<file path="src/rtl/cd_rx_pkg.sv">
// cd_rx_pkg: shared state encoding, frame header offsets and helpers for the rx byte assembler
package cd_rx_pkg;
    typedef enum logic [2:0] {INIT = 3'b001, DATA = 3'b010, SKIP = 3'b100} rx_state_t;
    localparam int HDR_SRC = 0;
    localparam int HDR_DST = 1;
    localparam int HDR_LEN = 2;
    localparam int OVERHEAD = 5;
    localparam logic [7:0] BROADCAST = 8'hff;
    function automatic logic [7:0] sat8(input int n);
        return n > 255 ? 8'hff : n[7:0];
    endfunction
endpackage

</file>
<file path="src/rtl/rx_bytes_mf_if.sv">
// rx_bytes_mf_if: rx_des byte stream in, ping-pong RAM write port and handover out
interface rx_bytes_mf_if #(parameter int BUF_AW = 8);
    logic              des_bus_idle;
    logic [7:0]        des_data;
    logic [15:0]       des_crc_data;
    logic              des_data_clk;
    logic              des_force_wait_idle;
    logic [7:0]        wr_byte;
    logic [BUF_AW-1:0] wr_addr;
    logic              wr_clk;
    logic [7:0]        wr_flags;
    logic [BUF_AW:0]   rx_len;
    logic              switch;
    modport master(
        input  des_bus_idle, des_data, des_crc_data, des_data_clk,
        output des_force_wait_idle, wr_byte, wr_addr, wr_clk, wr_flags, rx_len, switch
    );
    modport slave(
        output des_bus_idle, des_data, des_crc_data, des_data_clk,
        input  des_force_wait_idle, wr_byte, wr_addr, wr_clk, wr_flags, rx_len, switch
    );
endinterface

</file>
<file path="src/rtl/rx_bytes_mf_filter.sv">
// rx_addr_filter: source/destination accept decision with a registered promiscuous flag
module rx_addr_filter
    import cd_rx_pkg::*;
#(
    parameter int MC_EN = 1
) (
    input  logic       clk,
    input  logic       reset_n,
    input  logic [7:0] addr,
    input  logic [7:0] filter,
    input  logic [7:0] filter_m,
    output logic       prom,
    output logic       src_drop,
    output logic       dst_ok
);
    always_ff @(posedge clk or negedge reset_n)
        if (!reset_n) prom <= 1'b0;
        else prom <= filter == BROADCAST;
    assign src_drop = addr == filter && !prom;
    assign dst_ok = addr == filter || addr == BROADCAST || prom ||
                    (MC_EN != 0 && filter_m != BROADCAST && addr == filter_m);
endmodule

</file>
<file path="src/rtl/rx_bytes_mf.sv">
// rx_bytes_mf: frame byte assembler with address filter, length guard and CRC-checked handover
module rx_bytes_mf
    import cd_rx_pkg::*;
#(
    parameter int BUF_AW = 8,
    parameter int MAX_LEN = 253,
    parameter int MC_EN = 1
) (
    input  logic         clk,
    input  logic         reset_n,
    input  logic [7:0]   filter,
    input  logic [7:0]   filter_m,
    input  logic         user_crc,
    input  logic         not_drop,
    input  logic         abort,
    output logic         error,
    output logic         len_err,
    rx_bytes_mf_if.master bus
);
    localparam logic [BUF_AW:0] I_SRC = (BUF_AW+1)'(HDR_SRC);
    localparam logic [BUF_AW:0] I_DST = (BUF_AW+1)'(HDR_DST);
    localparam logic [BUF_AW:0] I_LEN = (BUF_AW+1)'(HDR_LEN);
    rx_state_t state, state_n;
    logic [BUF_AW:0] byte_cnt, cnt_n, rx_len_n;
    logic [7:0] data_len, len_n, flags_n;
    logic [BUF_AW-1:0] addr_n;
    logic wclk_n, err_n, lerr_n, sw_n, fwi_n;
    logic prom, src_drop, dst_ok, last, crc_ok;

    rx_addr_filter #(.MC_EN(MC_EN)) u_filter (
        .clk, .reset_n, .addr(bus.des_data), .filter, .filter_m, .prom, .src_drop, .dst_ok
    );

    assign bus.wr_byte = bus.des_data;
    assign last = int'(byte_cnt) == int'(data_len) + OVERHEAD - 1;
    assign crc_ok = bus.des_crc_data == 16'h0 || user_crc;

    always_ff @(posedge clk or negedge reset_n)
        if (!reset_n) begin
            state <= INIT;
            byte_cnt <= '0;
            data_len <= '0;
            error <= 1'b0;
            len_err <= 1'b0;
            bus.des_force_wait_idle <= 1'b0;
            bus.wr_addr <= '0;
            bus.wr_clk <= 1'b0;
            bus.wr_flags <= '0;
            bus.rx_len <= '0;
            bus.switch <= 1'b0;
        end else begin
            state <= state_n;
            byte_cnt <= cnt_n;
            data_len <= len_n;
            error <= err_n;
            len_err <= lerr_n;
            bus.des_force_wait_idle <= fwi_n;
            bus.wr_addr <= addr_n;
            bus.wr_clk <= wclk_n;
            bus.wr_flags <= flags_n;
            bus.rx_len <= rx_len_n;
            bus.switch <= sw_n;
        end

    // Idle with nothing received keeps waiting in DATA; only a started frame is judged.
    always_comb begin
        state_n = state;
        cnt_n = byte_cnt;
        len_n = data_len;
        addr_n = bus.wr_addr;
        flags_n = bus.wr_flags;
        rx_len_n = bus.rx_len;
        {wclk_n, err_n, lerr_n, sw_n, fwi_n} = '0;
        if (abort) state_n = INIT;
        else if (state == INIT) begin
            cnt_n = '0;
            len_n = '0;
            fwi_n = !bus.des_bus_idle;
            state_n = DATA;
        end else if (state == SKIP) state_n = bus.des_bus_idle ? INIT : SKIP;
        else if (bus.des_bus_idle) begin
            if (|byte_cnt) begin
                state_n = INIT;
                err_n = int'(byte_cnt) >= 2 || prom;
                if (err_n && not_drop) begin
                    sw_n = 1'b1;
                    flags_n = sat8(int'(byte_cnt));
                    rx_len_n = byte_cnt;
                end
            end
        end else if (bus.des_data_clk) begin
            addr_n = byte_cnt[BUF_AW-1:0];
            wclk_n = !byte_cnt[BUF_AW];
            cnt_n = &byte_cnt ? byte_cnt : byte_cnt + 1'b1;
            if (byte_cnt == I_SRC) state_n = src_drop ? SKIP : DATA;
            else if (byte_cnt == I_DST) state_n = dst_ok ? DATA : SKIP;
            else if (byte_cnt == I_LEN) begin
                len_n = bus.des_data;
                lerr_n = int'(bus.des_data) > MAX_LEN;
                err_n = lerr_n;
                state_n = lerr_n ? SKIP : DATA;
            end else if (last) begin
                state_n = INIT;
                err_n = !crc_ok;
                if (crc_ok || not_drop) begin
                    sw_n = 1'b1;
                    flags_n = crc_ok ? 8'h00 : sat8(int'(byte_cnt) + 1);
                    rx_len_n = byte_cnt + 1'b1;
                end
            end
        end
    end
endmodule

</file>
<file path="src/flat_wrapper.sv">
// flat-port wrapper written by rule: the top's interface ports become plain ports
module rx_bytes_mf_flat import cd_rx_pkg::*;
#(
    parameter int BUF_AW = 8,
    parameter int MAX_LEN = 253,
    parameter int MC_EN = 1
)
  (clk, reset_n, filter, filter_m, user_crc, not_drop, abort, error, len_err, bus_des_bus_idle, bus_des_data, bus_des_crc_data, bus_des_data_clk, bus_des_force_wait_idle, bus_wr_byte, bus_wr_addr, bus_wr_clk, bus_wr_flags, bus_rx_len, bus_switch);
  rx_bytes_mf_if #(.BUF_AW(BUF_AW)) bus_i ();
  input  logic clk;
  input  logic reset_n;
  input  logic [7:0] filter;
  input  logic [7:0] filter_m;
  input  logic user_crc;
  input  logic not_drop;
  input  logic abort;
  output logic error;
  output logic len_err;
  input wire logic [$bits(bus_i.des_bus_idle)-1:0] bus_des_bus_idle;
  input wire logic [$bits(bus_i.des_data)-1:0] bus_des_data;
  input wire logic [$bits(bus_i.des_crc_data)-1:0] bus_des_crc_data;
  input wire logic [$bits(bus_i.des_data_clk)-1:0] bus_des_data_clk;
  output wire logic [$bits(bus_i.des_force_wait_idle)-1:0] bus_des_force_wait_idle;
  output wire logic [$bits(bus_i.wr_byte)-1:0] bus_wr_byte;
  output wire logic [$bits(bus_i.wr_addr)-1:0] bus_wr_addr;
  output wire logic [$bits(bus_i.wr_clk)-1:0] bus_wr_clk;
  output wire logic [$bits(bus_i.wr_flags)-1:0] bus_wr_flags;
  output wire logic [$bits(bus_i.rx_len)-1:0] bus_rx_len;
  output wire logic [$bits(bus_i.switch)-1:0] bus_switch;
  assign bus_i.des_bus_idle = bus_des_bus_idle;
  assign bus_i.des_data = bus_des_data;
  assign bus_i.des_crc_data = bus_des_crc_data;
  assign bus_i.des_data_clk = bus_des_data_clk;
  assign bus_des_force_wait_idle = bus_i.des_force_wait_idle;
  assign bus_wr_byte = bus_i.wr_byte;
  assign bus_wr_addr = bus_i.wr_addr;
  assign bus_wr_clk = bus_i.wr_clk;
  assign bus_wr_flags = bus_i.wr_flags;
  assign bus_rx_len = bus_i.rx_len;
  assign bus_switch = bus_i.switch;
  rx_bytes_mf #(.BUF_AW(BUF_AW), .MAX_LEN(MAX_LEN), .MC_EN(MC_EN)) u_core (.clk(clk), .reset_n(reset_n), .filter(filter), .filter_m(filter_m), .user_crc(user_crc), .not_drop(not_drop), .abort(abort), .error(error), .len_err(len_err), .bus(bus_i));
endmodule
</file>
<file path="config.mk">
export PLATFORM = asap7
export DESIGN_NAME = rx_bytes_mf_flat
export DESIGN_NICKNAME = d
export VERILOG_FILES = /design/src/rtl/cd_rx_pkg.sv /design/src/rtl/rx_bytes_mf_if.sv /design/src/rtl/rx_bytes_mf_filter.sv /design/src/rtl/rx_bytes_mf.sv /design/src/flat_wrapper.sv
export SDC_FILE = /design/constraint.sdc
export NUM_CORES = 1
export LEC_CHECK = 0
export ABC_CLOCK_PERIOD_IN_PS = 690
export BUFFER_PORTS_ARGS = -buffer_cell BUFx4_ASAP7_75t_R
export CAP_MARGIN = 20
export CORE_UTILIZATION = 61
export CORNER = BC
export CTS_CLUSTER_DIAMETER = 20
export DETAILED_ROUTE_END_ITERATION = 8
export MAX_ROUTING_LAYER = M5
export PLACE_DENSITY = 0.88
export SYNTH_ARGS = -nofsm -noshare
export SYNTH_HDL_FRONTEND = slang
export SYNTH_SLANG_ARGS = --single-unit
</file>
<file path="constraint.sdc">
# times in ps, capacitances in fF
create_clock -name clk -period 690 [get_ports clk]
set_clock_uncertainty 5 [all_clocks]
set_input_delay 138 -clock clk [delete_from_list [all_inputs] [get_ports clk]]
set_output_delay 138 -clock clk [all_outputs]
set_load 1 [all_outputs]
</file>
# After elaboration in Yosys (flattened, before gate mapping)
# Cells that the tools add are included.
# op_classes
n_div	0
add_sub_neg	4
bitwise	4
magnitude_cmp	4
mux	84
mul	0
n_reduce_logical	29
eq_ne	21
shifts	0
# op_table
op	count
8-bit two-way mux	19
9-bit two-way mux	14
3-bit two-way mux	14
1-bit two-way mux	37
10-bit by 32-bit == test with 1-bit output	1
32-bit by 9-bit greater-than comparator with 1-bit output (second input constant)	1
32-bit by 2-bit subtractor with 32-bit output (second input constant)	1
8-bit == test	2
8-bit == test (second input constant)	2
16-bit zero test	1
2-bit by 1-bit != test with 1-bit output (second input constant)	7
11-bit AND reduction	1
9-bit by 1-bit adder with 10-bit output (second input constant)	1
5-bit AND reduction	2
2-bit nonzero test	5
8-bit by 3-bit adder with 9-bit output (second input constant)	1
9-bit by 1-bit adder with 9-bit output (second input constant)	1
9-bit by 1-bit == test with 1-bit output (second input constant)	1
9-bit by 2-bit == test with 1-bit output (second input constant)	1
9-bit by 2-bit greater-or-equal comparator with 1-bit output (second input constant)	1
9-bit by 8-bit greater-than comparator with 1-bit output (second input constant)	1
9-bit zero test	1
9-bit AND reduction	1
9-bit OR reduction	1
other kinds (14)	29
# word_totals
n_memories	0
output_inout_bits	38
reg_bits	51
latchBits	0
rom_bits	0
elab_cells	158
in_bits	47
ramBits	0

# Depth between registers and ports, before layout
# Gate-level depths: netlist (run 1).
# depth
word_depth	13
mapped_depth	9
depth_no_buf	7

# Modules after synthesis
# A second synthesis (run 1) with hierarchy kept.
# unflattened
cells_unflattened	411
hier_area_um2	56.002
# modules_own_cells
mod	seq_area_each_um2	area_each_um2	cells_each	instances
rx_bytes_mf	18.954	51.220	379	1
rx_addr_filter	0.379	4.782	32	1

# Worst setup path before layout (run 1)
# Ideal clock, no wire load.
# synth_timing
kind	input -> register
start	input bus_des_crc_data[4]
end	register, netlist name u_core.bus.wr_flags[3]
setup_slack_ps	361.4
stages	7
t_required_ps	669.6
setup_ps	15.4
n_path_buf	1
arrival_time_ps	308.2
path_cell_list	OR4x1 -> OR4x2 -> NAND3x2 -> OA211x2 -> OAI21x1 -> BUFx6f -> AOI22x1
# synth_between
elab_chain_cells	10
word_cells_on_any_way	13
classes_between	mux (8); reduce/logical (5)
# synth_rtl
item	line_no	text
start, declared	flat_wrapper.sv:21	input wire logic [$bits(bus_i.des_crc_data)-1:0] bus_des_crc_data;
16-bit zero test (*)	rx_bytes_mf.sv:36	assign crc_ok = bus.des_crc_data == 16'h0 || user_crc;
1-bit logical OR (*)	rx_bytes_mf.sv:36	
8-bit two-way mux	rx_bytes_mf.sv:107	flags_n = crc_ok ? 8'h00 : sat8(int'(byte_cnt) + 1);
8-bit two-way mux	rx_bytes_mf.sv:105	if (crc_ok || not_drop) begin
8-bit two-way mux	rx_bytes_mf.sv:102	end else if (last) begin
8-bit two-way mux	rx_bytes_mf.sv:97	else if (byte_cnt == I_LEN) begin
8-bit two-way mux	rx_bytes_mf.sv:96	else if (byte_cnt == I_DST) state_n = dst_ok ? DATA : SKIP;
8-bit two-way mux	rx_bytes_mf.sv:95	if (byte_cnt == I_SRC) state_n = src_drop ? SKIP : DATA;
8-bit two-way mux	rx_bytes_mf.sv:91	end else if (bus.des_data_clk) begin
8-bit two-way mux	rx_bytes_mf.sv:81	else if (bus.des_bus_idle) begin
# Every way passes the cells marked *; elsewhere a longest branch is shown, timed or not. The select of a mux whose other input is x is not followed.
# A chain may end at the register's enable or synchronous reset.

# Worst setup path after layout (run 1)
# layout_timing
start	input bus_des_crc_data[4]
end	register, netlist name u_core.bus.wr_flags[1]
# layout_between
elab_chain_cells	10
word_cells_on_any_way	13
classes_between	mux (8); reduce/logical (5)
# layout_rtl
item	line_no
16-bit zero test (*)	rx_bytes_mf.sv:36
1-bit logical OR (*)	rx_bytes_mf.sv:36
8-bit two-way mux	rx_bytes_mf.sv:107
8-bit two-way mux	rx_bytes_mf.sv:105
8-bit two-way mux	rx_bytes_mf.sv:102
8-bit two-way mux	rx_bytes_mf.sv:97
8-bit two-way mux	rx_bytes_mf.sv:96
8-bit two-way mux	rx_bytes_mf.sv:95
8-bit two-way mux	rx_bytes_mf.sv:91
8-bit two-way mux	rx_bytes_mf.sv:81
# Marked as above.

==> metrics.txt, run 1 <==
# TYPE chip_impl_metric gauge
chip_impl_info{name="worstSetupPathType",value="input pin to flop"} 1
chip_impl_metric{name="vias_per_cell",unit=""} 7.062
chip_impl_metric{name="post-dp-hpwl",unit="um"} 909.1
chip_impl_info{name="highest_count_cells_in_the_layout_ignoring_fill_and_taps",value="BUFx4, INVx1, DFFASRHQNx1, TIEHIx1, AO21x1"} 1
chip_impl_metric{name="cts.repair.resized",unit=""} 0
chip_impl_metric{name="critPathArrivalTime",unit="ps"} 362
chip_impl_metric{name="timing.final.crit_share",unit="%"} 49.19
chip_impl_metric{name="pin_count_of_the_biggest_net_entering_global_routing",unit=""} 52
chip_impl_metric{name="chipWidth",unit="um"} 11.59
chip_impl_metric{name="max-vdd-ir-drop",unit="uV"} 2706
chip_impl_metric{name="total_leakage_power",unit="nW"} 36.47
chip_impl_metric{name="report.final.slew_viol_count",unit=""} 0
chip_impl_metric{name="grt_pass1_wl",unit="um"} 1870
chip_impl_metric{name="synth_seq_cells",unit=""} 51
chip_impl_metric{name="layout-drive-gt1-share",unit="%"} 35.66
chip_impl_metric{name="report.final.setup_viol",unit=""} 0
chip_impl_info{name="timing.critical_path.from_type",value="input pin"} 1
chip_impl_metric{name="design_area",unit="um^2"} 66.60
chip_impl_metric{name="synth-async-reset-ratio",unit="%"} 100.0
chip_impl_metric{name="placement.cell_area",unit="um^2"} 65.80
chip_impl_metric{name="routed_wirelength",unit="um"} 1142
chip_impl_metric{name="maxCapViolCount",unit=""} 0
chip_impl_metric{name="worst-slew-pin-transition",unit="ps"} 131.6
chip_impl_metric{name="detailroute.via_count",unit=""} 4237
chip_impl_metric{name="cts_post_setup_buffers_inserted",unit=""} 0
chip_impl_metric{name="path_clk_slew",unit="ps"} 32
chip_impl_metric{name="detailedRoute.firstIterationViolations",unit=""} 137
chip_impl_metric{name="post-route-worst-setup-slack",unit="ps"} 350.6
chip_impl_metric{name="hold_viol",unit=""} 0
chip_impl_metric{name="die_area",unit="um^2"} 134.3
chip_impl_metric{name="fin_hold_ws",unit="ps"} 33.14
chip_impl_metric{name="yosysWarningCount",unit=""} 1
chip_impl_metric{name="crit_path_max_incr_delay",unit="ps"} 52
chip_impl_metric{name="num-nets-final",unit=""} 576
chip_impl_metric{name="total_gr_overflow",unit=""} 0
chip_impl_metric{name="powerDensity",unit="nW/um^2"} 8903
chip_impl_metric{name="synth_seq_area_share",unit="%"} 34.46
chip_impl_metric{name="first_pass_iters",unit=""} 4
chip_impl_metric{name="yosysUniqueCellTypes",unit=""} 41
chip_impl_metric{name="timing.final.crit_period",unit="ps"} 339.4
chip_impl_metric{name="fmax",unit="GHz"} 2.947
chip_impl_metric{name="core",unit="um^2"} 90.32
chip_impl_metric{name="row_count",unit=""} 35
chip_impl_metric{name="num_antenna_cells",unit=""} 0
chip_impl_info{name="run_status",value="completed"} 1
chip_impl_info{name="timing.critical_path.slowest_stage_cell",value="OAI21x1"} 1
chip_impl_metric{name="initial_core_util",unit="%"} 62.11
chip_impl_metric{name="vert_die_dim",unit="um"} 11.59
chip_impl_metric{name="setup_tns",unit="ps"} 0
chip_impl_metric{name="worst_hold_path.num_cells",unit=""} 1
chip_impl_metric{name="clock_net_sink_count",unit=""} 51
chip_impl_metric{name="required_time_of_the_critical_path",unit="ps"} 713
chip_impl_metric{name="report.power.total",unit="mW"} 0.5930
chip_impl_metric{name="drtAntennaViolNets",unit=""} 0
chip_impl_metric{name="total_global_route_track_usage",unit="%"} 13.68
chip_impl_metric{name="boundaryPins",unit=""} 85
chip_impl_metric{name="count_of_buffers_from_port_buffering",unit=""} 84
chip_impl_metric{name="cts_htree_levels",unit=""} 2
chip_impl_info{name="leading_cell_type_in_the_layout_fill_and_taps_excluded",value="BUFx4"} 1
chip_impl_metric{name="clock_buffers_created_by_tritoncts",unit=""} 5
chip_impl_metric{name="clkLatencyLatePin",unit="ps"} 44
chip_impl_metric{name="timing.max_slew.rel_slack",unit="%"} 58.89
chip_impl_metric{name="hold_buffers",unit=""} 0
chip_impl_info{name="critical_path.endpoint_type",value="flop"} 1
chip_impl_metric{name="gpl.final_weighted_congestion",unit=""} 0.6236
chip_impl_metric{name="worstPathMaxFanout",unit=""} 17
chip_impl_info{name="cts.root.buffer_cell",value="BUFx2"} 1
chip_impl_metric{name="drc",unit=""} 0
chip_impl_metric{name="ff_to_ff_path_depth",unit=""} 6
chip_impl_metric{name="routed_wire_length_per_instance",unit="um"} 1.903
chip_impl_metric{name="mappedNetlistArea",unit="um^2"} 56.10
chip_impl_metric{name="area_growth_syn_to_layout",unit="%"} 18.71
chip_impl_info{name="grt_setup_unrepaired",value="false"} 1
chip_impl_metric{name="place_worst_setup_slack",unit="ps"} 309.1
chip_impl_info{name="worst_hold_path_type",value="flop to flop"} 1
chip_impl_info{name="dominant_register_cell_in_the_synthesized_netlist",value="DFFASRHQNx1"} 1
chip_impl_info{name="timing.critical_path.cells",value="BUFx4 > OR4x1 > OR4x2 > NAND3x2 > OA211x2 > OAI21x1 > INVx3 > AO21x1"} 1
chip_impl_metric{name="first_global_vias",unit=""} 3990
chip_impl_info{name="cts_tree",value="done"} 1
chip_impl_metric{name="post_synth_inst_count",unit=""} 426
chip_impl_metric{name="avgSynthCellArea",unit="um^2"} 0.1317
chip_impl_metric{name="cts.path.max_buffers",unit=""} 2
-- power breakdown --
part | internal (mW) | switching [mW]
logic | 0.179 | 0.150
clock network | 0.0240 | 0.0361
registers | 0.152 | 0.0527
total | 0.354 | 0.238
-- cell usage after synthesis, types with 16 or more instances --
master	number	area (um^2)
DFFASRHQNx1	51	19.33
BUFx2	29	2.114
AO21x1	27	2.362
INVx1	56	2.449
XOR2x2	18	2.887
AOI21x1	16	1.866
OA211x2	20	2.333
OA21x2	19	1.939
OR3x1	16	1.400
OAI21x1	20	2.333
OR4x1	22	2.245
NAND2x1	23	2.012
-- layout make-up --
cell class                 instances  area, um^2
clock buffer                       7      0.7144
clock inverter                     1     0.08748
fill                             486       23.72
inverter                          57       2.522
multi-input combinational        279       31.10
sequential                        51       19.33
tap                               70       2.041
tie                               51       2.231
timing repair buffer              84       8.573
-- cells by family (layout without fill, tap and decap cells) --
| logic type | Yosys count | count (layout) | synth area share (%) |
|---|---|---|---|
| xor+xnor | 31 | 31 | 8.914 |
| buf+inv | 95 | 149 | 10.03 |
| flops | 51 | 51 | 34.46 |
| simple gates | 129 | 129 | 22.48 |
| compound gates | 119 | 119 | 24.04 |
| other cells | 1 | 51 | 0.07796 |
-- sequential cells by signal, summed over array words and instances (netlist names) --
| name | flops |
|---|---|
| u_core.bus.rx_len | 9 |
| u_core.byte_cnt | 9 |
| u_core.bus.wr_addr | 8 |
| u_core.bus.wr_flags | 8 |
| u_core.data_len | 8 |
| u_core.state | 3 |
| u_core.bus.des_force_wait_idle | 1 |
| u_core.bus.switch | 1 |
| u_core.bus.wr_clk | 1 |
| u_core.error | 1 |
| u_core.len_err | 1 |
| u_core.u_filter.prom | 1 |
-- path summary, 6_finish.rpt --
path	start	endpoint	slack, ps
worst max-delay path	bus_des_crc_data[4]	u_core.bus.wr_flags[1]	351
min in group asynchronous	reset_n	u_core.data_len[6]	93
worst min register to register	u_core.bus.wr_flags[2]	u_core.bus.wr_flags[2]	33
max in group asynchronous	reset_n	u_core.state[0]	516
worst max register to register	u_core.byte_cnt[6]	u_core.bus.rx_len[5]	364
worst min-delay path	u_core.bus.wr_flags[2]	u_core.bus.wr_flags[2]	33
-- through the flow --
stage                     utilization (%)  instances
after floorplan                         -        476
after global placement              72.85        592
after detailed placement            72.85        592
after CTS                           73.74        600
after global routing                73.74        600
final                               73.74        600
-- critical path, delay by kind of cell --
family          cells  cell delay, ps
buf+inv             2              30
compound gates      3             103
simple gates        3              88
-- layer usage --
metal,wire (um),part of all wire [%],global-route usage [%],up-vias
M1,-,-,-,1617
M6,0,0,-,0
M4,110,9.6,2.616,62
M5,50,4.4,3.048,0
M7,0,0,-,-
M3,593,52,22.63,286
M2,388,34,22.64,2272
No activity file was read; power rests on OpenSTA's default activity.
==> run 2: changes to the inputs <==
--- a/config.mk
+++ b/config.mk
@@ -5,15 +5,15 @@
 export SDC_FILE = /design/constraint.sdc
 export NUM_CORES = 1
 export LEC_CHECK = 0
-export ABC_CLOCK_PERIOD_IN_PS = 690
+export ABC_CLOCK_PERIOD_IN_PS = 325
 export BUFFER_PORTS_ARGS = -buffer_cell BUFx4_ASAP7_75t_R
 export CAP_MARGIN = 20
-export CORE_UTILIZATION = 61
+export CORE_UTILIZATION = 57
 export CORNER = BC
 export CTS_CLUSTER_DIAMETER = 20
 export DETAILED_ROUTE_END_ITERATION = 8
 export MAX_ROUTING_LAYER = M5
-export PLACE_DENSITY = 0.88
+export PLACE_DENSITY = 0.83
 export SYNTH_ARGS = -nofsm -noshare
 export SYNTH_HDL_FRONTEND = slang
 export SYNTH_SLANG_ARGS = --single-unit
==> constraint.sdc (replaced) <==
# times in ps, capacitances in fF
create_clock -name clk -period 325 [get_ports clk]
set_clock_uncertainty 5 [all_clocks]
set_input_delay 65 -clock clk [delete_from_list [all_inputs] [get_ports clk]]
set_output_delay 65 -clock clk [all_outputs]
set_load 1 [all_outputs]
==> run 2 against run 1 <==
Net effect: total power rose by 110%; non-clock buffer count rose by 13; count of clock-buffer cells in the layout fell by 1; via count rose by 2.5%; critical path depth fell by 1; clock power rose by 70%; largest power group unchanged; sequential share of layout area fell by 0.41 points; first-iteration DRC count rose by 26%; hold slack got worse by 8.9 ps; design area rose by 1.4%; critical path type is now flop to flop; sequential power rose by 95%.
==> metrics.txt, run 2 (synthesized netlist as in run 1, its figures left out) <==
# TYPE chip_impl_metric gauge
chip_impl_info{name="timing.rr.start",value="u_core.data_len[3]"} 1
chip_impl_metric{name="num-nets-final",unit=""} 589
chip_impl_metric{name="total_global_route_track_usage",unit="%"} 13.80
chip_impl_metric{name="worst-slew-pin-transition",unit="ps"} 100.6
chip_impl_metric{name="total_leakage_power",unit="nW"} 37.94
chip_impl_metric{name="placed_cells",unit=""} 607
chip_impl_metric{name="initial_core_util",unit="%"} 58.41
chip_impl_metric{name="powerDensity",unit="nW/um^2"} 18570
chip_impl_info{name="critical_path.endpoint_type",value="flop"} 1
chip_impl_info{name="critical_path.startpoint",value="u_core.data_len[3]"} 1
chip_impl_metric{name="worst-r2r-setup-slack",unit="ps"} 36
chip_impl_info{name="cts.root.buffer_cell",value="BUFx2"} 1
chip_impl_info{name="worst_hold_path_type",value="input pin to async pin"} 1
chip_impl_metric{name="total_gr_overflow",unit=""} 0
chip_impl_metric{name="vert_die_dim",unit="um"} 11.92
chip_impl_metric{name="comb_power_share",unit="%"} 60.1
chip_impl_metric{name="die_area",unit="um^2"} 142.1
chip_impl_metric{name="power_report.internal_total",unit="mW"} 0.7447
chip_impl_metric{name="area_growth_syn_to_layout",unit="%"} 20.43
chip_impl_metric{name="finish.cell_count_without_fillers",unit=""} 614
chip_impl_info{name="worstSetupPathType",value="flop to flop"} 1
chip_impl_metric{name="first_global_vias",unit=""} 4232
chip_impl_metric{name="max-vdd-ir-drop",unit="uV"} 6497
chip_impl_metric{name="timing.final.crit_period",unit="ps"} 289.3
chip_impl_metric{name="m3WireLength",unit="um"} 625
chip_impl_metric{name="report.final.setup_viol",unit=""} 0
chip_impl_metric{name="layout-drive-gt1-share",unit="%"} 37.08
chip_impl_metric{name="power.share.clock",unit="%"} 8.1
chip_impl_metric{name="placement.cell_area",unit="um^2"} 67.05
chip_impl_metric{name="detailroute.via_count",unit=""} 4344
chip_impl_metric{name="drtAntennaViolNets",unit=""} 0
chip_impl_metric{name="detailedRoute.firstIterationViolations",unit=""} 173
chip_impl_metric{name="report.power.total",unit="mW"} 1.255
chip_impl_metric{name="routed_wire_length_per_instance",unit="um"} 1.938
chip_impl_info{name="timing.critical_path.slowest_stage_cell",value="DFFASRHQNx1"} 1
chip_impl_metric{name="maxCapViolCount",unit=""} 0
chip_impl_info{name="grt_setup_unrepaired",value="false"} 1
chip_impl_metric{name="pin_count_of_the_biggest_net_entering_global_routing",unit=""} 52
chip_impl_metric{name="crit_path_max_incr_delay",unit="ps"} 68
chip_impl_metric{name="cts_htree_levels",unit=""} 2
chip_impl_metric{name="post-dp-hpwl",unit="um"} 960.3
chip_impl_metric{name="detailroute.wirelength.m4",unit="um"} 108
chip_impl_info{name="run_status",value="completed"} 1
chip_impl_metric{name="chipWidth",unit="um"} 11.92
chip_impl_metric{name="cts.path.max_buffers",unit=""} 2
chip_impl_metric{name="clkLatencyLatePin",unit="ps"} 43
chip_impl_info{name="timing.critical_path.cells",value="OR4x1 > XNOR2x2 > AND5x1 > AND3x2 > OAI21x1 > BUFx6f > AOI22x1"} 1
chip_impl_info{name="crit_family",value="simple AND/OR/NAND/NOR gates"} 1
chip_impl_metric{name="clock_buffers_created_by_tritoncts",unit=""} 5
chip_impl_metric{name="path_clk_slew",unit="ps"} 34
chip_impl_metric{name="hold_viol",unit=""} 0
chip_impl_info{name="cts_tree",value="done"} 1
chip_impl_metric{name="report.final.slew_viol_count",unit=""} 0
chip_impl_info{name="timing.critical_path.from_type",value="flop"} 1
chip_impl_metric{name="worstPathMaxFanout",unit=""} 14
chip_impl_metric{name="grt_pass1_wl",unit="um"} 1956
chip_impl_metric{name="power.sequential.fraction",unit="%"} 31.8
chip_impl_metric{name="count_of_buffers_from_port_buffering",unit=""} 84
chip_impl_metric{name="drc",unit=""} 0
chip_impl_info{name="highest_count_cells_in_the_layout_ignoring_fill_and_taps",value="BUFx4, INVx1, DFFASRHQNx1, TIEHIx1, AO21x1"} 1
chip_impl_metric{name="clock_net_sink_count",unit=""} 51
chip_impl_metric{name="core",unit="um^2"} 96.05
chip_impl_metric{name="setup_tns",unit="ps"} 0
chip_impl_metric{name="num_antenna_cells",unit=""} 0
chip_impl_metric{name="fmax",unit="GHz"} 3.457
chip_impl_metric{name="combined_buffer_and_inverter_count_along_the_critical_path",unit=""} 1
chip_impl_metric{name="boundaryPins",unit=""} 85
chip_impl_metric{name="row_count",unit=""} 36
chip_impl_metric{name="hold_buffers",unit=""} 0
chip_impl_metric{name="p_sw",unit="mW"} 0.5103
chip_impl_metric{name="routed_wirelength",unit="um"} 1190
chip_impl_metric{name="timing.final.crit_share",unit="%"} 89.01
chip_impl_info{name="leading_cell_type_in_the_layout_fill_and_taps_excluded",value="BUFx4"} 1
chip_impl_metric{name="gpl.final_weighted_congestion",unit=""} 0.6339
chip_impl_metric{name="cts_post_setup_buffers_inserted",unit=""} 0
chip_impl_metric{name="cts.repair.resized",unit=""} 0
chip_impl_metric{name="final.fill_count",unit=""} 511
chip_impl_info{name="largest_registers",value="u_core.bus.rx_len (9), u_core.byte_cnt (9)"} 1
chip_impl_metric{name="power.switching_fraction",unit="%"} 40.66
chip_impl_metric{name="first_pass_iters",unit=""} 4
chip_impl_metric{name="wl_m2",unit="um"} 403
chip_impl_metric{name="timing.max_slew.rel_slack",unit="%"} 68.55
chip_impl_metric{name="required_time_of_the_critical_path",unit="ps"} 348
chip_impl_metric{name="vias_per_cell",unit=""} 7.075
chip_impl_metric{name="critPathArrivalTime",unit="ps"} 312
chip_impl_metric{name="design_area",unit="um^2"} 67.56
## run 2: cell count changes in the layout (fill, tap and decap cells not counted)
cell    previous run  this run
INVx3              1         2
BUFx6f             0         1
BUFx3              0        12
INVx4              1         0
BUFx8              2         0
BUFx2              5         6
## run 2: path summary, 6_finish.rpt
path,to,cells after the start
min,u_core.data_len[7],1
min reg2reg,u_core.bus.wr_flags[4],1
max in group asynchronous,u_core.state[0],1
min in group clk,u_core.u_filter.prom,2
max,u_core.bus.wr_flags[3],7
max reg2reg,u_core.bus.wr_flags[3],7
## run 2: metrics by stage
stage / utilization [%] / hold slack (ps) / worst slack [ps]
after floorplan: - / 32.21 / 69.39
after global placement: 69.81 / 33.30 / 47.33
after detailed placement: 69.81 / 33.98 / 43.26
after CTS: 70.34 / 28.07 / 39.79
after global routing: 70.34 / 22.82 / 30.30
final: 70.34 / 24.23 / 35.73
## run 2: power by group through the flow
stage / Combinational (mW) / Sequential [mW] / Clock [mW]
after global routing: 0.787 / 0.405 / 0.108
final: 0.754 / 0.399 / 0.102
after detailed placement: 0.751 / 0.407 / 0
after CTS: 0.753 / 0.399 / 0.103
after global placement: 0.743 / 0.404 / 0
after floorplan: 0.592 / 0.383 / 0
## run 2: cell type report
| type | count | area (um^2) | share of cell area [%] |
|---|---|---|---|
| inverters | 57 | 2.522 | 3.733 |
| clock inverters | 1 | 0.07290 | 0.1079 |
| tie cells | 51 | 2.231 | 3.302 |
| well taps | 72 | 2.100 | 3.107 |
| clock buffers | 6 | 0.4374 | 0.6474 |
| flip-flops and latches | 51 | 19.33 | 28.61 |
| repair buffers | 97 | 9.769 | 14.46 |
| multi-input cells | 279 | 31.10 | 46.03 |
## run 2: layer usage
layer	part of all wire, %	track usage [%]	vias to the layer above
M5	4.4	2.725	0
M6	0	-	0
M2	34	23.29	2371
M4	9.1	2.198	49
M7	0	-	-
M3	53	23.09	284
M1	-	-	1640
==> run 3: changes to the inputs <==
--- a/config.mk
+++ b/config.mk
@@ -5,10 +5,11 @@
 export SDC_FILE = /design/constraint.sdc
 export NUM_CORES = 1
 export LEC_CHECK = 0
+export ABC_AREA = 1
 export ABC_CLOCK_PERIOD_IN_PS = 325
 export BUFFER_PORTS_ARGS = -buffer_cell BUFx4_ASAP7_75t_R
 export CAP_MARGIN = 20
-export CORE_UTILIZATION = 57
+export CORE_UTILIZATION = 58
 export CORNER = BC
 export CTS_CLUSTER_DIAMETER = 20
 export DETAILED_ROUTE_END_ITERATION = 8
==> run 3 against run 2 <==
Net effect: via count is 4.1% lower; first-iteration DRC count fell by 35%; synthesized cell count is 13% higher; global-route usage down 1.4 points; register-to-register slack better by 2 ps; clock power is 4% higher; combinational power increased by 12%; core utilization is 0.90 points lower; final cell count rose by 9.8%; count of clock-buffer cells in the layout unchanged; sequential cell count is the same; worst setup slack better by 2.1 ps.
==> metrics.txt, run 3 <==
# TYPE chip_impl_metric gauge
chip_impl_info{name="run_status",value="completed"} 1
chip_impl_info{name="timing.critical_path.cells",value="NOR2x1 > AND3x1 > AND3x1 > NAND3x1 > OAI21x1 > AOI21x1 > NAND2x1 > OAI22x1"} 1
chip_impl_metric{name="synth_seq_cells",unit=""} 51
chip_impl_info{name="regToRegEndpoint",value="u_core.byte_cnt[8]"} 1
chip_impl_metric{name="synth-async-reset-ratio",unit="%"} 100.0
chip_impl_metric{name="cts.path.max_buffers",unit=""} 2
chip_impl_metric{name="critPathArrivalTime",unit="ps"} 321
chip_impl_metric{name="clock_net_sink_count",unit=""} 51
chip_impl_metric{name="report.final.setup_viol",unit=""} 0
chip_impl_metric{name="total_leakage_power",unit="nW"} 41.29
chip_impl_metric{name="row_count",unit=""} 38
chip_impl_metric{name="worst-r2r-setup-slack",unit="ps"} 38
chip_impl_metric{name="chipWidth",unit="um"} 12.43
chip_impl_metric{name="final.fill_count",unit=""} 560
chip_impl_metric{name="hold_buffers",unit=""} 0
chip_impl_metric{name="drc",unit=""} 0
chip_impl_info{name="grt_setup_unrepaired",value="false"} 1
chip_impl_metric{name="placed_cells",unit=""} 666
chip_impl_metric{name="power.sequential.fraction",unit="%"} 27.4
chip_impl_info{name="worst_hold_path_type",value="input pin to async pin"} 1
chip_impl_metric{name="boundaryPins",unit=""} 85
chip_impl_metric{name="timing.final.crit_share",unit="%"} 88.35
chip_impl_info{name="dominant_register_cell_in_the_synthesized_netlist",value="DFFASRHQNx1"} 1
chip_impl_metric{name="mappedNetlistArea",unit="um^2"} 63.13
chip_impl_metric{name="ff_to_ff_path_depth",unit=""} 8
chip_impl_metric{name="count_of_buffers_from_port_buffering",unit=""} 84
chip_impl_metric{name="grt_pass1_wl",unit="um"} 1904
chip_impl_info{name="yosys.area.top_type",value="DFFASRHQNx1"} 1
chip_impl_metric{name="first_pass_iters",unit=""} 4
chip_impl_metric{name="post_synth_inst_count",unit=""} 480
chip_impl_metric{name="layout.core_utilization",unit="%"} 69.44
chip_impl_metric{name="vias_per_cell",unit=""} 6.184
chip_impl_info{name="cts_tree",value="done"} 1
chip_impl_metric{name="max-vdd-ir-drop",unit="uV"} 9887
chip_impl_metric{name="drtAntennaViolNets",unit=""} 0
chip_impl_metric{name="vert_die_dim",unit="um"} 12.43
chip_impl_metric{name="routed_wirelength",unit="um"} 1146
chip_impl_metric{name="die_area",unit="um^2"} 154.6
chip_impl_metric{name="required_time_of_the_critical_path",unit="ps"} 358
chip_impl_metric{name="yosysUniqueCellTypes",unit=""} 39
chip_impl_metric{name="routed_wire_length_per_instance",unit="um"} 1.700
chip_impl_metric{name="p_sw",unit="mW"} 0.6270
chip_impl_metric{name="cts_htree_levels",unit=""} 2
chip_impl_metric{name="crit_path_max_incr_delay",unit="ps"} 72
chip_impl_metric{name="detailedRoute.firstIterationViolations",unit=""} 113
chip_impl_metric{name="multi_input_area",unit="um^2"} 36.76
chip_impl_metric{name="fmax",unit="GHz"} 3.483
chip_impl_metric{name="gpl.final_weighted_congestion",unit=""} 0.6105
chip_impl_metric{name="hold_viol",unit=""} 0
chip_impl_metric{name="num_antenna_cells",unit=""} 0
chip_impl_info{name="timing.critical_path.mode_cell",value="AND3x1"} 1
chip_impl_info{name="cts.root.buffer_cell",value="BUFx2"} 1
chip_impl_metric{name="total_gr_overflow",unit=""} 0
chip_impl_metric{name="detailroute.via_count",unit=""} 4168
chip_impl_metric{name="report.final.slew_viol_count",unit=""} 0
chip_impl_metric{name="power.share.clock",unit="%"} 8.1
chip_impl_info{name="timing.critical_path.slowest_stage_cell",value="DFFASRHQNx1"} 1
chip_impl_info{name="largest_registers",value="u_core.bus.rx_len (9), u_core.byte_cnt (9)"} 1
chip_impl_info{name="timing.rr.start",value="u_core.byte_cnt[1]"} 1
chip_impl_info{name="leading_cell_type_in_the_layout_fill_and_taps_excluded",value="BUFx4"} 1
chip_impl_metric{name="post-dp-hpwl",unit="um"} 959.8
chip_impl_metric{name="cts_post_setup_buffers_inserted",unit=""} 0
chip_impl_metric{name="power_report.internal_total",unit="mW"} 0.6878
chip_impl_metric{name="timing.final.crit_period",unit="ps"} 287.1
chip_impl_metric{name="total_global_route_track_usage",unit="%"} 12.37
chip_impl_metric{name="powerDensity",unit="nW/um^2"} 17800
chip_impl_metric{name="finish.cell_count_without_fillers",unit=""} 674
chip_impl_metric{name="pin_count_of_the_biggest_net_entering_global_routing",unit=""} 52
chip_impl_metric{name="synth_seq_area_share",unit="%"} 30.62
chip_impl_info{name="timing.critical_path.from_type",value="flop"} 1
chip_impl_metric{name="worstPathMaxFanout",unit=""} 8
chip_impl_metric{name="path_clk_slew",unit="ps"} 34
chip_impl_metric{name="first_global_vias",unit=""} 4143
chip_impl_info{name="crit_family",value="simple AND/OR/NAND/NOR gates"} 1
chip_impl_info{name="critical_path.endpoint_type",value="flop"} 1
chip_impl_metric{name="avgSynthCellArea",unit="um^2"} 0.1315
chip_impl_metric{name="yosysWarningCount",unit=""} 1
chip_impl_info{name="worstSetupPathType",value="flop to flop"} 1
chip_impl_metric{name="combined_buffer_and_inverter_count_along_the_critical_path",unit=""} 0
chip_impl_metric{name="area_growth_syn_to_layout",unit="%"} 17.00
chip_impl_info{name="synth_area_leaders",value="DFFASRHQNx1, OAI21x1, XOR2x2"} 1
chip_impl_metric{name="timing.max_slew.rel_slack",unit="%"} 69.12
chip_impl_metric{name="core",unit="um^2"} 106.4
chip_impl_metric{name="worst-slew-pin-transition",unit="ps"} 98.83
chip_impl_metric{name="num-nets-final",unit=""} 644
chip_impl_info{name="highest_count_cells_in_the_layout_ignoring_fill_and_taps",value="BUFx4, INVx1, DFFASRHQNx1, TIEHIx1, NAND2x1"} 1
chip_impl_metric{name="comb_power_share",unit="%"} 64.5
chip_impl_metric{name="clkLatencyLatePin",unit="ps"} 44
chip_impl_metric{name="cts.repair.resized",unit=""} 0
chip_impl_info{name="synth_commonest_cells",value="INVx1, DFFASRHQNx1, NAND2x1, NOR2x1, OAI21x1"} 1
chip_impl_metric{name="setup_tns",unit="ps"} 0
chip_impl_metric{name="clock_buffers_created_by_tritoncts",unit=""} 5
chip_impl_metric{name="power.switching_fraction",unit="%"} 47.69
chip_impl_metric{name="maxCapViolCount",unit=""} 0
chip_impl_metric{name="layout-drive-gt1-share",unit="%"} 29.26
chip_impl_metric{name="synth_top_area_share",unit="%"} 30.62
chip_impl_metric{name="sequential_cell_area",unit="um^2"} 19.33
chip_impl_metric{name="initial_core_util",unit="%"} 59.35
chip_impl_info{name="yosys.cell_count.top_type",value="INVx1"} 1
[run 3: layer usage]
layer  track usage, %  routed length (um)  up-vias
M2              19.72                 401     2235
M3              20.87                 613      194
M7                  -                   0        -
M6                  -                   0        0
M4              2.368                  86       37
M5              3.021                  45        0
M1                  -                   -     1702
[run 3: kinds of logic (layout without fill, tap and decap cells)]
| group | after synthesis | count (layout) | share of synthesized area [%] |
|---|---|---|---|
| xor+xnor | 39 | 39 | 10.00 |
| flops | 51 | 51 | 30.62 |
| buf+inv | 105 | 173 | 11.09 |
| other cells | 1 | 51 | 0.06928 |
| compound gates | 96 | 96 | 16.67 |
| simple gates | 188 | 188 | 31.55 |
[run 3: worst max path at each step]
stage	from	cells after the start	to	slack, ps
final	u_core.byte_cnt[1]	8	u_core.byte_cnt[8]	38
after floorplan	u_core.data_len[5]	10	u_core.bus.rx_len[1]	68
after global placement	bus_des_crc_data[13]	10	u_core.bus.rx_len[3]	43
after CTS	u_core.byte_cnt[1]	8	u_core.byte_cnt[8]	40
after global routing	u_core.byte_cnt[1]	9	u_core.bus.wr_flags[1]	31
after detailed placement	bus_des_crc_data[13]	10	u_core.bus.wr_flags[1]	39
[run 3: worst reg2reg max path: stages, from the launching register on]
cell and delay (ps):
DFFASRHQNx1 72, NOR2x1 32, AND3x1 32, AND3x1 30
NAND3x1 17, OAI21x1 13, AOI21x1 22, NAND2x1 43
OAI22x1 18
[run 3: power groups by stage]
stage | registers, mW | logic (mW) | clock network, mW
after global routing | 0.366 | 0.886 | 0.115
after CTS | 0.361 | 0.853 | 0.107
after detailed placement | 0.368 | 0.851 | 0
after global placement | 0.366 | 0.841 | 0
after floorplan | 0.346 | 0.739 | 0
final | 0.360 | 0.848 | 0.106
[run 3: metrics by stage]
stage / setup slack [ps] / total power [mW] / hold WS, ps / cell area [um^2]
2_1_floorplan: 67.85 / 1.085 / 34.21 / 65.32
3_3_place_gp: 43.41 / 1.206 / 40.41 / 73.28
3_5_place_dp: 39.27 / 1.219 / 40.59 / 73.28
4_1_cts: 40.46 / 1.321 / 28.56 / 73.86
5_1_grt: 31.44 / 1.366 / 25.18 / 73.86
6_report: 37.87 / 1.315 / 26.18 / 73.86
[run 3: layout make-up]
class,instances,area share (%)
Clock buffer,6,0.5922
Clock inverter,2,0.1974
Inverter,73,4.698
Multi-Input combinational cell,323,49.76
Sequential cell,51,26.17
Tap cell,76,3.000
Tie cell,51,3.020
Timing Repair Buffer,92,12.55
